**config.mk**
```make
export PLATFORM = asap7
export DESIGN_NAME = uart_tx_arbiter
export DESIGN_NICKNAME = d
export VERILOG_FILES = /design/src/rtl/uart_tx_arbiter.sv
export SDC_FILE = /design/constraint.sdc
export NUM_CORES = 1
export LEC_CHECK = 0
export ABC_AREA = 1
export ABC_CLOCK_PERIOD_IN_PS = 300
export BUFFER_PORTS_ARGS = -buffer_cell BUFx2_ASAP7_75t_R
export CELL_PAD_IN_SITES_DETAIL_PLACEMENT = 1
export CELL_PAD_IN_SITES_GLOBAL_PLACEMENT = 1
export CORE_MARGIN = 2
export CORE_UTILIZATION = 35
export CORNER = TC
export DETAILED_ROUTE_END_ITERATION = 8
export PLACE_DENSITY = 0.81
export SLEW_MARGIN = 20
export SYNTH_ARGS = -nofsm -noshare
export SYNTH_HDL_FRONTEND = slang
export SYNTH_SLANG_ARGS = --single-unit
```
**constraint.sdc**
```tcl
# times in ps, capacitances in fF
create_clock -name i_clk -period 300 [get_ports i_clk]
set_input_delay 30 -clock i_clk [delete_from_list [all_inputs] [get_ports i_clk]]
set_output_delay 30 -clock i_clk [all_outputs]
set_load 0.5 [all_outputs]
```
**src/rtl/uart_tx_arbiter.sv**
```systemverilog
//------------------------------------------------------------------------------
// uart_tx_arbiter
//   Round-robin arbiter and sequencer that shares one uart_tx between NUM_REQ
//   byte requesters. One byte is accepted per valid/ready handshake and handed
//   to the transmitter with a single-cycle start pulse; the transmitter busy
//   flag is tracked so that only one frame is ever in flight.
//
// Parameters
//   NUM_REQ       number of requesters (2..8)
//   BUSY_TIMEOUT  cycles to wait for i_tx_busy to rise after start (1..255)
//
// Ports
//   i_clk          system clock
//   i_rst_n        asynchronous active-low reset
//   i_req_valid    per-requester byte valid, held until ready
//   i_req_data     byte for requester k on [8k+7:8k]
//   i_req_lock     keep the grant for the next byte (lock build only)
//   o_req_ready    accept strobe, transfer = valid & ready
//   o_grant        one-hot current owner, 0 when idle
//   o_tx_data      byte to uart_tx
//   o_tx_start     single-cycle start pulse to uart_tx
//   i_tx_busy      busy flag from uart_tx
//   o_active       high in every state except IDLE
//   o_err_timeout  single-cycle pulse when busy never rose after start
//
// Build option
//   UART_ARB_LOCK_EN  adds the LOCKED state so a requester holding i_req_lock
//                     keeps ownership across consecutive bytes.
//------------------------------------------------------------------------------
module uart_tx_arbiter #(
   parameter int unsigned NUM_REQ      = 4,
   parameter int unsigned BUSY_TIMEOUT = 7
) (
   input  logic                 i_clk,
   input  logic                 i_rst_n,
   input  logic [NUM_REQ-1:0]   i_req_valid,
   input  logic [8*NUM_REQ-1:0] i_req_data,
   input  logic [NUM_REQ-1:0]   i_req_lock,
   output logic [NUM_REQ-1:0]   o_req_ready,
   output logic [NUM_REQ-1:0]   o_grant,
   output logic [7:0]           o_tx_data,
   output logic                 o_tx_start,
   input  logic                 i_tx_busy,
   output logic                 o_active,
   output logic                 o_err_timeout
);

   localparam int unsigned PW = $clog2(NUM_REQ);
   localparam logic [PW:0]   NREQ_W   = (PW+1)'(NUM_REQ);
   localparam logic [PW-1:0] LAST_IDX = PW'(NUM_REQ-1);
   localparam logic [7:0]    TMO      = 8'(BUSY_TIMEOUT);

   typedef enum logic [2:0] {
      S_IDLE,
      S_ACCEPT,
      S_START,
      S_WAIT_BUSY,
      S_WAIT_DONE
`ifdef UART_ARB_LOCK_EN
      , S_LOCKED
`endif
   } state_t;

   state_t              state_q, state_d;
   logic [PW-1:0]       ptr_q, ptr_d;
   logic [PW-1:0]       owner_q, owner_d;
   logic [NUM_REQ-1:0]  grant_q, grant_d;
   logic [7:0]          data_q, data_d;
   logic [7:0]          cnt_q, cnt_d;

   logic                win_found;
   logic [PW-1:0]       win_idx;
   logic                sel_valid;
   logic [7:0]          sel_data;
   logic [PW-1:0]       ptr_next;

   // Rotating priority search: index (ptr + i) mod NUM_REQ, first valid wins.
   always_comb begin
      logic [PW:0] sum;
      win_found = 1'b0;
      win_idx   = '0;
      sum       = '0;
      for (int unsigned i = 0; i < NUM_REQ; i++) begin
         sum = {1'b0, ptr_q} + (PW+1)'(i);
         if (sum >= NREQ_W) begin
            sum = sum - NREQ_W;
         end
         if (!win_found && i_req_valid[sum[PW-1:0]]) begin
            win_found = 1'b1;
            win_idx   = sum[PW-1:0];
         end
      end
   end

   // Owner's request lines, selected by the registered owner index.
   always_comb begin
      sel_valid = 1'b0;
      sel_data  = '0;
      for (int unsigned k = 0; k < NUM_REQ; k++) begin
         if (owner_q == PW'(k)) begin
            sel_valid = i_req_valid[k];
            sel_data  = i_req_data[k*8 +: 8];
         end
      end
   end

`ifdef UART_ARB_LOCK_EN
   logic sel_lock;
   always_comb begin
      sel_lock = 1'b0;
      for (int unsigned k = 0; k < NUM_REQ; k++) begin
         if (owner_q == PW'(k)) begin
            sel_lock = i_req_lock[k];
         end
      end
   end
`else
   logic unused_lock;
   assign unused_lock = ^i_req_lock;
`endif

   assign ptr_next = (owner_q == LAST_IDX) ? '0 : owner_q + PW'(1);

   always_ff @(posedge i_clk or negedge i_rst_n) begin
      if (!i_rst_n) begin
         state_q <= S_IDLE;
         ptr_q   <= '0;
         owner_q <= '0;
         grant_q <= '0;
         data_q  <= '0;
         cnt_q   <= '0;
      end else begin
         state_q <= state_d;
         ptr_q   <= ptr_d;
         owner_q <= owner_d;
         grant_q <= grant_d;
         data_q  <= data_d;
         cnt_q   <= cnt_d;
      end
   end

   always_comb begin
      state_d       = state_q;
      ptr_d         = ptr_q;
      owner_d       = owner_q;
      grant_d       = grant_q;
      data_d        = data_q;
      cnt_d         = cnt_q;
      o_req_ready   = '0;
      o_tx_start    = 1'b0;
      o_err_timeout = 1'b0;
      case (state_q)
         S_IDLE: begin
            // Busy high here means a frame from before reset is still draining.
            if (win_found && !i_tx_busy) begin
               grant_d = {{(NUM_REQ-1){1'b0}}, 1'b1} << win_idx;
               owner_d = win_idx;
               state_d = S_ACCEPT;
            end
         end
         S_ACCEPT: begin
            o_req_ready = grant_q;
            if (sel_valid) begin
               data_d  = sel_data;
               ptr_d   = ptr_next;
               state_d = S_START;
            end else begin
               // Requester withdrew: give up the slot without moving the pointer.
               grant_d = '0;
               state_d = S_IDLE;
            end
         end
         S_START: begin
            o_tx_start = 1'b1;
            cnt_d      = '0;
            state_d    = S_WAIT_BUSY;
         end
         S_WAIT_BUSY: begin
            if (i_tx_busy) begin
               state_d = S_WAIT_DONE;
            end else if (cnt_q == TMO) begin
               o_err_timeout = 1'b1;
               grant_d       = '0;
               state_d       = S_IDLE;
            end else begin
               cnt_d = cnt_q + 8'd1;
            end
         end
         S_WAIT_DONE: begin
            if (!i_tx_busy) begin
`ifdef UART_ARB_LOCK_EN
               if (sel_lock) begin
                  state_d = S_LOCKED;
               end else begin
                  grant_d = '0;
                  state_d = S_IDLE;
               end
`else
               grant_d = '0;
               state_d = S_IDLE;
`endif
            end
         end
`ifdef UART_ARB_LOCK_EN
         S_LOCKED: begin
            if (sel_valid) begin
               state_d = S_ACCEPT;
            end else if (!sel_lock) begin
               grant_d = '0;
               state_d = S_IDLE;
            end
         end
`endif
         default: begin
            grant_d = '0;
            state_d = S_IDLE;
         end
      endcase
   end

   assign o_grant   = grant_q;
   assign o_tx_data = data_q;
   assign o_active  = (state_q != S_IDLE);

endmodule

```
* Word level (Yosys, flattened, before mapping) *
Cells that the tools add are included.

word-level totals
  input bits = 43
  output and inout port bits = 19
  word-level logic and storage cells = 106
  register bits = 27

cells by class
  muxes and demuxes = 49
  shifts and indexed selects = 1
  equal/unequal tests = 15
  bitwise logic cells = 1
  add/subtract/negate cells = 9
  reduce and logical (&&, ||, !) cells = 17
  order comparisons = 8

operators with widths
  cell                   number
  $mux W8                6
  $mux W4                6
  $mux W2                10
  $pmux W4 S5            1
  $mux W1                16
  $pmux W8 S2            1
  $pmux W3 S5            1
  $lt A2 B3 Y1 const B   4
  $mux W3                4
  $ne A2 B2 Y1 const B   6
  $ge A3 B3 Y1 const B   3
  $add A8 B1 Y8 const B  1
  $bmux W1 S2            4
  $eq A8 B3 Y1 const B   1
  $sub A2 B1 Y2 const B  4
  $add A2 B2 Y3 const B  2
  $eq A3 B2 Y1 const B   2
  $reduce_and A3 Y1      2
  $reduce_and A6 Y1      1
  $eq A2 B2 Y1 const B   2
  $logic_and A1 B1 Y1    4
  $logic_not A1 Y1       4
  $reduce_and A2 Y1      2
  $shl A1 B2 Y4 const A  1
  other kinds (12)       12

* Logic depth before layout (Yosys ltp) *
Gate-level depths: netlist of run 1.

  depth after elaboration = 17
  mapped depth = 11
  gate-level depth less buffers = 10

* Worst setup path before layout of run 1 *
No wires, ideal clock.

  path kind = reg2reg
  start = register ptr_q[0]
  end = register grant_q[1] (netlist: o_grant[1])
  buffers on the path = 2
  library setup time = 24.4 ps
  data required time = 275.6 ps
  slack = 6.8 ps
  arrival = 268.8 ps
  stages on the path, launching flop included = 12
  period minus slack after synthesis = 293.2 ps
  cell sequence = DFFASRHQNx1 -> BUFx12f -> BUFx12f -> OAI21x1 -> NAND2x1 -> NAND2x2 -> NOR2x1 -> NAND2x1 -> INVx2 -> AOI21x1 -> NAND2x1 -> OAI21x1

on the way
  word-level cells in the longest chain between the ends = 17
  elaborated cells between the ends (all ways) = 43
  those cells by class = 7 x add/sub; 4 x order compare; 1 x eq/ne; 1 x shift; 22 x mux; 8 x reduce/logical

RTL lines
  element                                                                 RTL line  text
  start, declared                                                         65        logic [PW-1:0] ptr_q, ptr_d;
  start signal, assigned                                                  134       ptr_q <= ptr_d;
  parallel branches: the longest is 17 deep, another holds $add A2 B1 Y3  n/a
  end signal, assigned                                                    136       grant_q <= grant_d;
  end, declared                                                           67        logic [NUM_REQ-1:0] grant_q, grant_d;

Several ways; the timed one is not identified. The select of a mux whose other input is x is not followed.
A chain may end at the register's enable or synchronous reset.

* Worst setup path in the final report of run 1 *
Same ends and word-level chain as after synthesis.

==> out/metrics.yaml, run 1 <==
floorplanning:
  fp.coreArea_um2: 85.26
  io_pins: 62
  initial_core_util: 0.3594
  die_area_um2: 178.4
  fp.dieW_um: 13.36
  num_rows: 34
  die_h_um: 13.36
finish:
  insertedDiodeCount: 0
  area_growth_syn_to_layout_pct: 33.64
  fin_cells: 429
  fin_nets: 405
  drive_above_1_share: 0.3546
  fillers: 615
worst_setup_path:
  end_kind: "flop"
  crit_arrival_ps: 336
  crit_start: "ptr_q[0]"
  critical_path_class: "flop to flop"
  cp_cell_sequence: "BUFx6f -> BUFx6f -> NAND2x2 -> NAND2x1 -> NAND2x1 -> NOR2x1 -> NAND2x2 -> NOR2x1 -> AOI21x1 -> NAND2x1 -> OAI21x1"
  worstSetupStartpointType: "flop"
  cpMaxStageDelayCell: "DFFASRHQNx1"
  timing.rr.start: "ptr_q[0]"
  path_max_fanout: 7
  crit_top_cell: "NAND2x1"
  crit_required_ps: 334
  slowest_delay_ps: 76
  reg2reg_depth: 11
route:
  post_drt_wl_per_cell_um: 1.783
  wl_m4_um: 33
  wl_um: 765
  vias: 2526
  vias_per_cell: 5.888
  route.m3.wl_um: 408
  initialDrtViolationCount: 40
  wl_m2_um: 253
  ant_nets: 0
  drc: 0
  firstDrtPassIters: 2
sta:
  setup_viol: 3
  hold_viol: 0
  worstMarginPinSlew_ps: 122.7
  slew_headroom: 0.6166
  fin_ws_ps: -2.039
  clock_skew_ps: 4.867
  fin_crit_sh: 1.007
  max_freq_mhz: 3311
  timing.hold.ws_ps: 2.480
  finalMaxSlewViolations: 0
  rsz0062_at_grt: "yes"
  min_period_ps: 302.0
synth:
  synth_top_cell_area_share: 0.3340
  synth_top_area_cell: "DFFASRHQNx1"
  ys_ff_latch: 27
  ys.flop_type: "DFFASRHQNx1"
  synthesis.area_um2: 30.65
  synthTopCellsByArea: "DFFASRHQNx1 (33%), NOR2x1 (10%), OAI21x1 (9.9%)"
  netlist_instances: 245
  syn_avg_cell_area_um2: 0.1251
  ys_warn_count: 1
  synthArstFlopShare: 1.000
  synth.distinct_cells: 29
  synth-seq-area-share: 0.3340
placement:
  portBuffers: 57
  dp_cells: 405
  place.detailed.hpwl_um: 619.4
  place_congestion: 0.5430
power:
  power.leakage_nw: 29.07
  clkPwrFrac: 0.049
  p_sw_uw: 434.2
  p_seq_frac: 0.198
  sw_frac_of_total: 0.4727
  total_power_uw: 918.5
  ir_drop_v: 0.004988
  comb_power_share: 0.753
  pwr_density_cell_nw_per_um2: 22430
  internal_power_uw: 484.3
clocking:
  clock-root-buffer: "BUFx2"
  path_clk_slew_ps: 45
  clock-sinks: 27
  clkLatencyLatePin_ps: 51
  cts_tree: "done"
  cts_buffers: 3
  clk_path_buf_depth: 2
  htreeDepth: 1
job:
  maxCapViolations: 0
run_status:
  failed_checks: "setup timing"
  status: "finished with violations"
global_route:
  grt_pass1_wl_um: 1199
  grt_usage: 0.05097
  grt_start_max_net_pins: 28
  grt_pass1_vias: 2467
  grt_overflow_total: 0
worst_hold_path:
  hold_class: "input port to async pin"
==> per-layer routing <==
metal | share of wire | vias to the layer above | global-route usage
M1 | - | 1004 | -
M2 | 0.33 | 1341 | 0.09577
M3 | 0.53 | 120 | 0.1130
M4 | 0.043 | 61 | 0.007535
M5 | 0.090 | 0 | 0.02997
M6 | 0 | 0 | 0
M7 | 0 | - | 0
==> flip-flops by register name, summed over array words and instances, names as in the netlist <==
register   count
o_grant        4
owner_q        2
o_tx_data      8
state_q        3
cnt_q          8
ptr_q          2
==> Yosys cell counts (all sizes together) (2+ instances only) <==
| cell | count |
|---|---|
| AOI21 | 8 |
| NAND3 | 2 |
| OA21 | 6 |
| OA22 | 8 |
| NOR3 | 2 |
| AND3 | 3 |
| OAI21 | 26 |
| NOR2 | 38 |
| AOI22 | 3 |
| AO21 | 19 |
| BUF | 7 |
| INV | 43 |
| OR3 | 8 |
| AND2 | 3 |
| NAND2 | 27 |
| DFFASRHQN | 27 |
| AO22 | 8 |
==> final cells by class <==
cell class / count / area, µm² / share of cell area
multi-input combinational: 167 / 17.69 / 0.4318
sequential: 27 / 10.24 / 0.2499
timing repair buffer: 93 / 7.640 / 0.1865
tap: 68 / 1.983 / 0.04842
inverter: 43 / 1.939 / 0.04735
tie: 27 / 1.181 / 0.02884
clock buffer: 4 / 0.2916 / 0.007120
==> cells in the final DEF, fill, tap and decap left out, types with 2 or more instances in the layout <==
master | netlist | final
NOR2x1 | 36 | 36
DFFASRHQNx1 | 27 | 27
BUFx6f | 0 | 6
AOI22x1 | 3 | 3
BUFx2 | 3 | 62
AO21x1 | 19 | 19
OA21x2 | 6 | 6
NOR3x1 | 2 | 2
NAND2x1 | 24 | 21
NAND2x2 | 3 | 6
TIEHIx1 | 1 | 27
BUFx3 | 2 | 29
AND2x2 | 3 | 3
NOR2x2 | 2 | 2
OR3x1 | 8 | 8
OAI21x1 | 26 | 26
AOI21x1 | 8 | 8
AND3x1 | 3 | 3
NAND3x1 | 2 | 2
INVx2 | 4 | 4
AO22x1 | 8 | 8
INVx1 | 39 | 39
OA22x2 | 8 | 8
==> critical path: cells and delay by family, from the launching register on <==
| kind | cells | cell delay [ps] |
|---|---|---|
| simple gates | 7 | 119 |
| flops | 1 | 76 |
| buf+inv | 2 | 52 |
| compound gates | 2 | 35 |
==> power by group through the flow <==
stage                     sequential [mW]  clock (mW)  combinational [mW]
after floorplan                     0.183           0               0.507
after global placement              0.185           0               0.605
after detailed placement            0.186           0               0.613
after CTS                           0.183      0.0460               0.662
after global routing                0.186      0.0490               0.728
final                               0.182      0.0450               0.692
==> stage by stage <==
stage	utilization	setup WS (ps)	TNS (ps)	instance area (µm²)
floorplan	-	6.810	0	31.78
global placement	0.4511	0.8512	0	38.46
detailed placement	0.4511	-6.744	-15.92	38.46
CTS	0.4694	-2.555	-6.872	40.02
global route	0.4803	-16.29	-65.52	40.96
finish	0.4803	-2.039	-5.126	40.96
==> kinds of logic after synthesis <==
family,after synthesis,synth area share
buffers and inverters,50,0.09324
DFF,27,0.3340
other,1,0.001427
and+or+nand+nor,86,0.2655
AOI/OAI and AO/OA,79,0.2950
xor gates and xnor gates,2,0.01094
==> path summary, 6_finish.rpt <==
| kind | endpoint | slack [ps] |
|---|---|---|
| min in group i_clk | state_q[2] | 6 |
| max reg2reg | o_grant[1] | -2 |
| min reg2reg | cnt_q[3] | 58 |
| max in group asynchronous | o_tx_data[7] | 262 |
| min | o_grant[0] | 2 |
| max | o_grant[1] | -2 |
==> timing repair <==
item | in CTS | in global routing
gates resized for setup | 5 | 3
hold buffers | 1 | 0
pin swaps | 10 | 10
setup endpoints to repair | 3 | 11
setup buffers | 10 | 8
gates cloned | 1 | 0
endpoints found under the hold margin | 27 | 0
Power figures use the tool's default switching activity.
==> run 2: changes to the inputs <==
--- a/config.mk
+++ b/config.mk
@@ -5,7 +5,6 @@
 export SDC_FILE = /design/constraint.sdc
 export NUM_CORES = 1
 export LEC_CHECK = 0
-export ABC_AREA = 1
 export ABC_CLOCK_PERIOD_IN_PS = 300
 export BUFFER_PORTS_ARGS = -buffer_cell BUFx2_ASAP7_75t_R
 export CELL_PAD_IN_SITES_DETAIL_PLACEMENT = 1
@@ -14,7 +13,7 @@
 export CORE_UTILIZATION = 35
 export CORNER = TC
 export DETAILED_ROUTE_END_ITERATION = 8
-export PLACE_DENSITY = 0.81
+export PLACE_DENSITY = 0.82
 export SLEW_MARGIN = 20
 export SYNTH_ARGS = -nofsm -noshare
 export SYNTH_HDL_FRONTEND = slang
==> out/metrics.yaml, run 2 <==
power:
  pwr_density_cell_nw_per_um2: 17460  # was 22430 nW/µm²
  internal_power_uw: 365.8  # was 484.3 µW
  p_seq_frac: 0.284  # was 0.198
  comb_power_share: 0.623  # was 0.753
  sw_frac_of_total: 0.4206  # was 0.4727
  ir_drop_v: 0.004395  # was 0.004988 V
  power.leakage_nw: 24.65  # was 29.07 nW
  p_sw_uw: 265.6  # was 434.2 µW
  clkPwrFrac: 0.093  # was 0.049
worst_setup_path:
  timing.rr.end: "o_tx_data[7]"  # was o_grant[1]
  crit_required_ps: 270  # was 334 ps
  reg2reg_depth: 5  # was 11
  cp_cell_sequence: "BUFx3 -> OR3x1 -> BUFx3 -> NOR2x1 -> BUFx2"  # was BUFx6f -> BUFx6f -> NAND2x2 -> NAND2x1 -> NAND2x1 -> NOR2x1 -> NAND2x2 -> NOR2x1 -> AOI21x1 -> NAND2x1 -> OAI21x1
  crit_top_cell: "BUFx3"  # was NAND2x1
  cpMaxStageDelayCell: "DFFASRHQNx1"  # unchanged
  crit_start: "state_q[0]"  # was ptr_q[0]
  rrSetupSlack_ps: 12  # was -2 ps
  crit_end: "o_req_ready[1]"  # was o_grant[1]
  crit_arrival_ps: 262  # was 336 ps
  critical_path_class: "flop to output port"  # was flop to flop
  path_max_fanout: 4  # was 7
  slowest_delay_ps: 82  # was 76 ps
  timing.rr.start: "state_q[0]"  # was ptr_q[0]
  worstSetupStartpointType: "flop"  # unchanged
  end_kind: "output port"  # was flop
floorplanning:
  die_area_um2: 169.8  # was 178.4 µm²
  fp.coreArea_um2: 77.45  # was 85.26 µm²
  initial_core_util: 0.3686  # was 0.3594
  io_pins: 62  # unchanged
  num_rows: 32  # was 34
  fp.dieW_um: 13.03  # was 13.36 µm
  die_h_um: 13.03  # was 13.36 µm
clocking:
  clkLatencyLatePin_ps: 54  # was 51 ps
  htreeDepth: 1  # unchanged
  clock-root-buffer: "BUFx2"  # unchanged
  clock-sinks: 27  # unchanged
  cts_buffers: 3  # unchanged
  clk_path_buf_depth: 2  # unchanged
  cts_tree: "done"  # unchanged
  path_clk_slew_ps: 49  # was 45 ps
finish:
  multiInputGateArea_um2: 15.18  # was 17.69 µm²
  fillers: 567  # was 615
  final_common_cell: "BUFx2"  # unchanged
  area_growth_syn_to_layout_pct: 26.71  # was 33.64%
  insertedDiodeCount: 0  # unchanged
  layout_common_cells: "BUFx2 (62), INVx1 (43), DFFASRHQNx1 (27), TIEHIx1 (27), NAND2x1 (25)"  # was BUFx2 (62), INVx1 (39), NOR2x1 (36)
  seqCellArea_um2: 10.24  # unchanged
  fin_cells: 381  # was 429
  utilization: 0.4671  # was 0.4803
  drive_above_1_share: 0.3722  # was 0.3546
  fin_nets: 361  # was 405
sta:
  min_period_ps: 291.8  # was 302.0 ps
  slew_headroom: 0.6099  # was 0.6166
  finalMaxSlewViolations: 0  # unchanged
  fin_crit_sh: 0.9725  # was 1.007
  setup_tns_ps: 0  # was -5.126 ps
  worstMarginPinSlew_ps: 124.8  # was 122.7 ps
  clock_skew_ps: 5.578  # was 4.867 ps
  hold_viol: 0  # unchanged
  fin_ws_ps: 8.237  # was -2.039 ps
  max_freq_mhz: 3427  # was 3311 MHz
  setup_viol: 0  # was 3
  timing.hold.ws_ps: 0.2107  # was 2.480 ps
synth:
  synth.distinct_cells: 30  # was 29
  syn_avg_cell_area_um2: 0.1247  # was 0.1251 µm²
  synth_top_area_cell: "DFFASRHQNx1"  # unchanged
  synthArstFlopShare: 1.000  # unchanged
  ys_warn_count: 1  # unchanged
  ys_ff_latch: 27  # unchanged
  synth_top_cell_area_share: 0.3585  # was 0.3340
  synthTopCellsByArea: "DFFASRHQNx1 (36%), NAND2x1 (7.7%), OA211x2 (7.4%)"  # was DFFASRHQNx1 (33%), NOR2x1 (10%), OAI21x1 (9.9%)
  synth_most_common_cell: "INVx1"  # unchanged
  ys.flop_type: "DFFASRHQNx1"  # unchanged
  netlist_top_cells_count: "INVx1 (44), DFFASRHQNx1 (27), NAND2x1 (25)"  # was INVx1 (39), NOR2x1 (36), DFFASRHQNx1 (27)
  netlist_instances: 229  # was 245
  synth-seq-area-share: 0.3585  # was 0.3340
  synthesis.area_um2: 28.55  # was 30.65 µm²
route:
  ant_nets: 0  # unchanged
  vias: 2296  # was 2526
  vias_per_cell: 6.026  # was 5.888
  post_drt_wl_per_cell_um: 1.803  # was 1.783 µm
  wl_um: 687  # was 765 µm
  drc: 0  # unchanged
  initialDrtViolationCount: 66  # was 40
  firstDrtPassIters: 2  # unchanged
global_route:
  grt_pass1_wl_um: 1100  # was 1199 µm
  grt_pass1_vias: 2254  # was 2467
  grt_usage: 0.05035  # was 0.05097
  grt_start_max_net_pins: 34  # was 28
  grt_overflow_total: 0  # unchanged
placement:
  dp_cells: 372  # was 405
  place.detailed.hpwl_um: 566.3  # was 619.4 µm
  dp_slack_ps: 15.73  # was -6.744 ps
  place_congestion: 0.5577  # was 0.5430
  portBuffers: 57  # unchanged
job:
  maxCapViolations: 0  # unchanged
run_status:
  status: "finished, final reports clean"  # was finished with violations
worst_hold_path:
  hold_class: "input port to async pin"  # unchanged
==> run 2: changes by cell type in the layout (fill, tap and decap cells not counted), moves of 7 or more <==
| cell | change |
|---|---|
| NOR2x1 | -25 |
| OA211x2 | +18 |
| BUFx3 | -17 |
| OAI21x1 | -15 |
| OA22x2 | -8 |
| AO22x1 | -7 |
==> run 2: what timing repair did <==
item	in CTS	in global routing
endpoints found under the setup margin	0	5
setup buffers	0	3
hold endpoints to repair	28	0
resized for setup	0	2
hold buffers	2	0
==> run 2: cell type report <==
| type | instances | share of cell area |
|---|---|---|
| multi-input cells | 144 | 0.4196 |
| flip-flops and latches | 27 | 0.2830 |
| well taps | 64 | 0.05159 |
| repair buffers | 71 | 0.1479 |
| clock buffers | 4 | 0.01169 |
| tie cells | 27 | 0.03265 |
| inverters | 44 | 0.05361 |
==> run 2: worst max-delay path, delay by kind of cell (launching register included) <==
kind,cells,cell delay [ps]
DFF,1,82
and+or+nand+nor,2,49
buffers and inverters,3,76
==> run 2: cell families after synthesis <==
group / synth area share
and+or+nand+nor: 0.2431
AOI/OAI and AO/OA: 0.2824
buffers and inverters: 0.1088
DFF: 0.3585
xor gates and xnor gates: 0.005618
other: 0.001532
==> run 2: how the worst min path moves through the flow <==
| stage | startpoint | endpoint | slack (ps) |
|---|---|---|---|
| floorplan | i_rst_n | cnt_q[0] | 9 |
| global placement | i_rst_n | o_grant[3] | 54 |
| detailed placement | i_rst_n | o_grant[3] | 54 |
| CTS | i_rst_n | state_q[2] | 4 |
| global route | i_rst_n | o_grant[3] | 3 |
| finish | i_rst_n | o_grant[3] | 0.2 |
==> run 2: stage by stage <==
stage / total power, mW / cell area, µm²
after floorplan: 0.4977 / 29.68
after global placement: 0.5660 / 35.31
after detailed placement: 0.5734 / 35.31
after CTS: 0.6304 / 35.88
after global routing: 0.6636 / 36.17
final: 0.6314 / 36.17
==> run 2: metal layers <==
metal | vias up | GRT usage | routed length (µm)
M1 | 919 | - | -
M2 | 1226 | 0.09584 | 235
M3 | 136 | 0.09584 | 307
M4 | 15 | 0.04474 | 129
M5 | 0 | 0.01146 | 15
M6 | 0 | 0 | 0
M7 | - | 0 | 0
==> run 2: power groups by stage <==
stage,logic (mW),clock network [mW],registers (mW)
detailed placement,0.389,0,0.185
global placement,0.382,0,0.184
finish,0.393,0.0586,0.179
CTS,0.390,0.0594,0.181
global route,0.418,0.0625,0.183
floorplan,0.320,0,0.178
==> run 3: changes to the inputs <==
--- a/config.mk
+++ b/config.mk
@@ -6,14 +6,14 @@
 export NUM_CORES = 1
 export LEC_CHECK = 0
 export ABC_CLOCK_PERIOD_IN_PS = 300
-export BUFFER_PORTS_ARGS = -buffer_cell BUFx2_ASAP7_75t_R
 export CELL_PAD_IN_SITES_DETAIL_PLACEMENT = 1
 export CELL_PAD_IN_SITES_GLOBAL_PLACEMENT = 1
 export CORE_MARGIN = 2
 export CORE_UTILIZATION = 35
 export CORNER = TC
 export DETAILED_ROUTE_END_ITERATION = 8
-export PLACE_DENSITY = 0.82
+export DONT_BUFFER_PORTS = 1
+export PLACE_DENSITY = 0.72
 export SLEW_MARGIN = 20
 export SYNTH_ARGS = -nofsm -noshare
 export SYNTH_HDL_FRONTEND = slang
==> out/metrics.yaml, run 3 (same netlist as run 2, synthesis figures left out) <==
sta:
  setup_viol: 0  # unchanged
  worstMarginPinSlew_ps: 126.5  # was 124.8 ps
  rsz0062_at_grt: "no"
  setup_tns_ps: 0  # unchanged
  clock_skew_ps: 6.496  # was 5.578 ps
  min_period_ps: 295.4  # was 291.8 ps
  finalMaxSlewViolations: 0  # unchanged
  slew_headroom: 0.6046  # was 0.6099
  timing.hold.ws_ps: 1.559  # was 0.2107 ps
  hold_viol: 0  # unchanged
  max_freq_mhz: 3385  # was 3427 MHz
  fin_crit_sh: 0.9848  # was 0.9725
floorplanning:
  num_rows: 32  # unchanged
  die_h_um: 13.03  # unchanged
  initial_core_util: 0.3686  # unchanged
  fp.dieW_um: 13.03  # unchanged
  io_pins: 62  # unchanged
  die_area_um2: 169.8  # unchanged
  fp.coreArea_um2: 77.45  # unchanged
worst_setup_path:
  cpMaxStageDelayCell: "DFFASRHQNx1"  # unchanged
  worstSetupStartpointType: "flop"  # unchanged
  cp_cell_sequence: "BUFx3 -> NAND2x1 -> OA211x2 -> BUFx2 -> OR3x1 -> OAI21x1"  # was BUFx3 -> OR3x1 -> BUFx3 -> NOR2x1 -> BUFx2
  slowest_delay_ps: 90  # was 82 ps
  end_kind: "flop"  # was output port
  crit_arrival_ps: 333  # was 262 ps
  crit_required_ps: 337  # was 270 ps
  path_buf_inv: 2  # was 3
  cpLargestDelayFamily: "flip-flops"  # unchanged
  path_max_fanout: 34  # was 4
  critical_path_class: "flop to flop"  # was flop to output port
route:
  wl_um: 745  # was 687 µm
  wl_m2_um: 263  # was 235 µm
  post_drt_wl_per_cell_um: 2.081  # was 1.803 µm
  route.m3.wl_um: 339  # was 307 µm
  drc: 0  # unchanged
  vias_per_cell: 6.341  # was 6.026
  wl_m4_um: 117  # was 129 µm
  vias: 2270  # was 2296
  firstDrtPassIters: 2  # unchanged
  ant_nets: 0  # unchanged
  initialDrtViolationCount: 76  # was 66
finish:
  insertedDiodeCount: 0  # unchanged
  fin_nets: 338  # was 361
  layout_common_cells: "INVx1 (44), BUFx2 (39), DFFASRHQNx1 (27), TIEHIx1 (27), NAND2x1 (25)"  # was BUFx2 (62), INVx1 (43), DFFASRHQNx1 (27), TIEHIx1 (27), NAND2x1 (25)
  drive_above_1_share: 0.3163  # was 0.3722
  final_common_cell: "INVx1"  # was BUFx2
  stdcell_area_um2: 34.44  # was 36.17 µm²
  utilization: 0.4447  # was 0.4671
  area_growth_syn_to_layout_pct: 20.63  # was 26.71%
clocking:
  path_clk_slew_ps: 52  # was 49 ps
  ctsResizeCount: 0  # unchanged
  cts_buffers: 3  # unchanged
  clkLatencyLatePin_ps: 55  # was 54 ps
  htreeDepth: 1  # unchanged
  clk_path_buf_depth: 2  # unchanged
  ctsHoldBuffers: 32  # was 2
  clock-sinks: 27  # unchanged
  cts_setup_buffers: 0  # unchanged
  clock-root-buffer: "BUFx2"  # unchanged
  cts_tree: "done"  # unchanged
power:
  pwr_density_cell_nw_per_um2: 17930  # was 17460 nW/µm²
  total_power_uw: 617.4  # was 631.4 µW
  power.leakage_nw: 22.95  # was 24.65 nW
  ir_drop_v: 0.004225  # was 0.004395 V
placement:
  place_area_um2: 31.48  # was 35.31 µm²
  place.detailed.hpwl_um: 523.1  # was 566.3 µm
  place_congestion: 0.5504  # was 0.5577
  portBuffers: 0  # was 57
run_status:
  status: "finished, final reports clean"  # unchanged
global_route:
  grt_pass1_wl_um: 1122  # was 1100 µm
  grt_start_max_net_pins: 35  # was 34
  grt_usage: 0.05188  # was 0.05035
  grt_overflow_total: 0  # unchanged
  grt_pass1_vias: 2167  # was 2254
job:
  maxCapViolations: 0  # unchanged
worst_hold_path:
  hold_class: "input port to flop"  # was input port to async pin
run 3: changes by cell type in the layout (fill, tap and decap cells not counted):
| cell | before | now |
|---|---|---|
| BUFx10 | 1 | 0 |
| BUFx3 | 12 | 11 |
| INVx6 | 0 | 1 |
| OR5x1 | 0 | 1 |
| INVx1 | 43 | 44 |
| OR5x2 | 2 | 1 |
| INVx2 | 1 | 0 |
| BUFx2 | 62 | 39 |
| BUFx6f | 0 | 1 |
run 3: worst reg2reg max path, stage by stage, from the launching register on:
cell and delay, ps:
DFFASRHQNx1 90, BUFx3 61, NAND2x1 29, OA211x2 37, BUFx2 20, OR3x1 32, OAI21x1 9
run 3: routing by layer:
metal / up-vias / global-route usage / part of all wire
M3: 134 / 0.1013 / 0.46
M4: 26 / 0.04022 / 0.16
M7: - / 0 / 0
M5: 0 / 0.01292 / 0.032
M6: 0 / 0 / 0
M2: 1237 / 0.1001 / 0.35
M1: 873 / - / -
run 3: final cells by class:
class / instances / area (µm²)
Inverter: 44 / 1.925
Tie cell: 27 / 1.181
Tap cell: 64 / 1.866
Multi-Input combinational cell: 144 / 15.16
Sequential cell: 27 / 10.24
Clock inverter: 1 / 0.1166
Clock buffer: 3 / 0.2187
Timing Repair Buffer: 48 / 3.732
Fill cell: 545 / 43.01
run 3: path summary, 6_finish.rpt:
kind,from,to,slack [ps],cells past startpoint
worst min register to register,o_tx_data[7],o_tx_data[7],54,1
worst max-delay path,owner_q[0],o_tx_data[5],5,6
max in group asynchronous,i_rst_n,state_q[2],265,2
worst min-delay path,i_req_valid[2],o_grant[1],2,4
worst max register to register,owner_q[0],o_tx_data[5],5,6
min in group asynchronous,i_rst_n,state_q[1],3,2
run 3: power breakdown:
group          switching, mW  internal [mW]
clock network         0.0368         0.0130
logic                  0.196          0.191
registers             0.0354          0.145
total                  0.269          0.349
run 3: through the flow:
| step | instances | worst slack (ps) |
|---|---|---|
| after global routing | 358 | 0.4420 |
| after global placement | 318 | 26.92 |
| after detailed placement | 318 | 24.27 |
| after CTS | 354 | 12.21 |
| final | 358 | 4.550 |
| after floorplan | 255 | 17.22 |
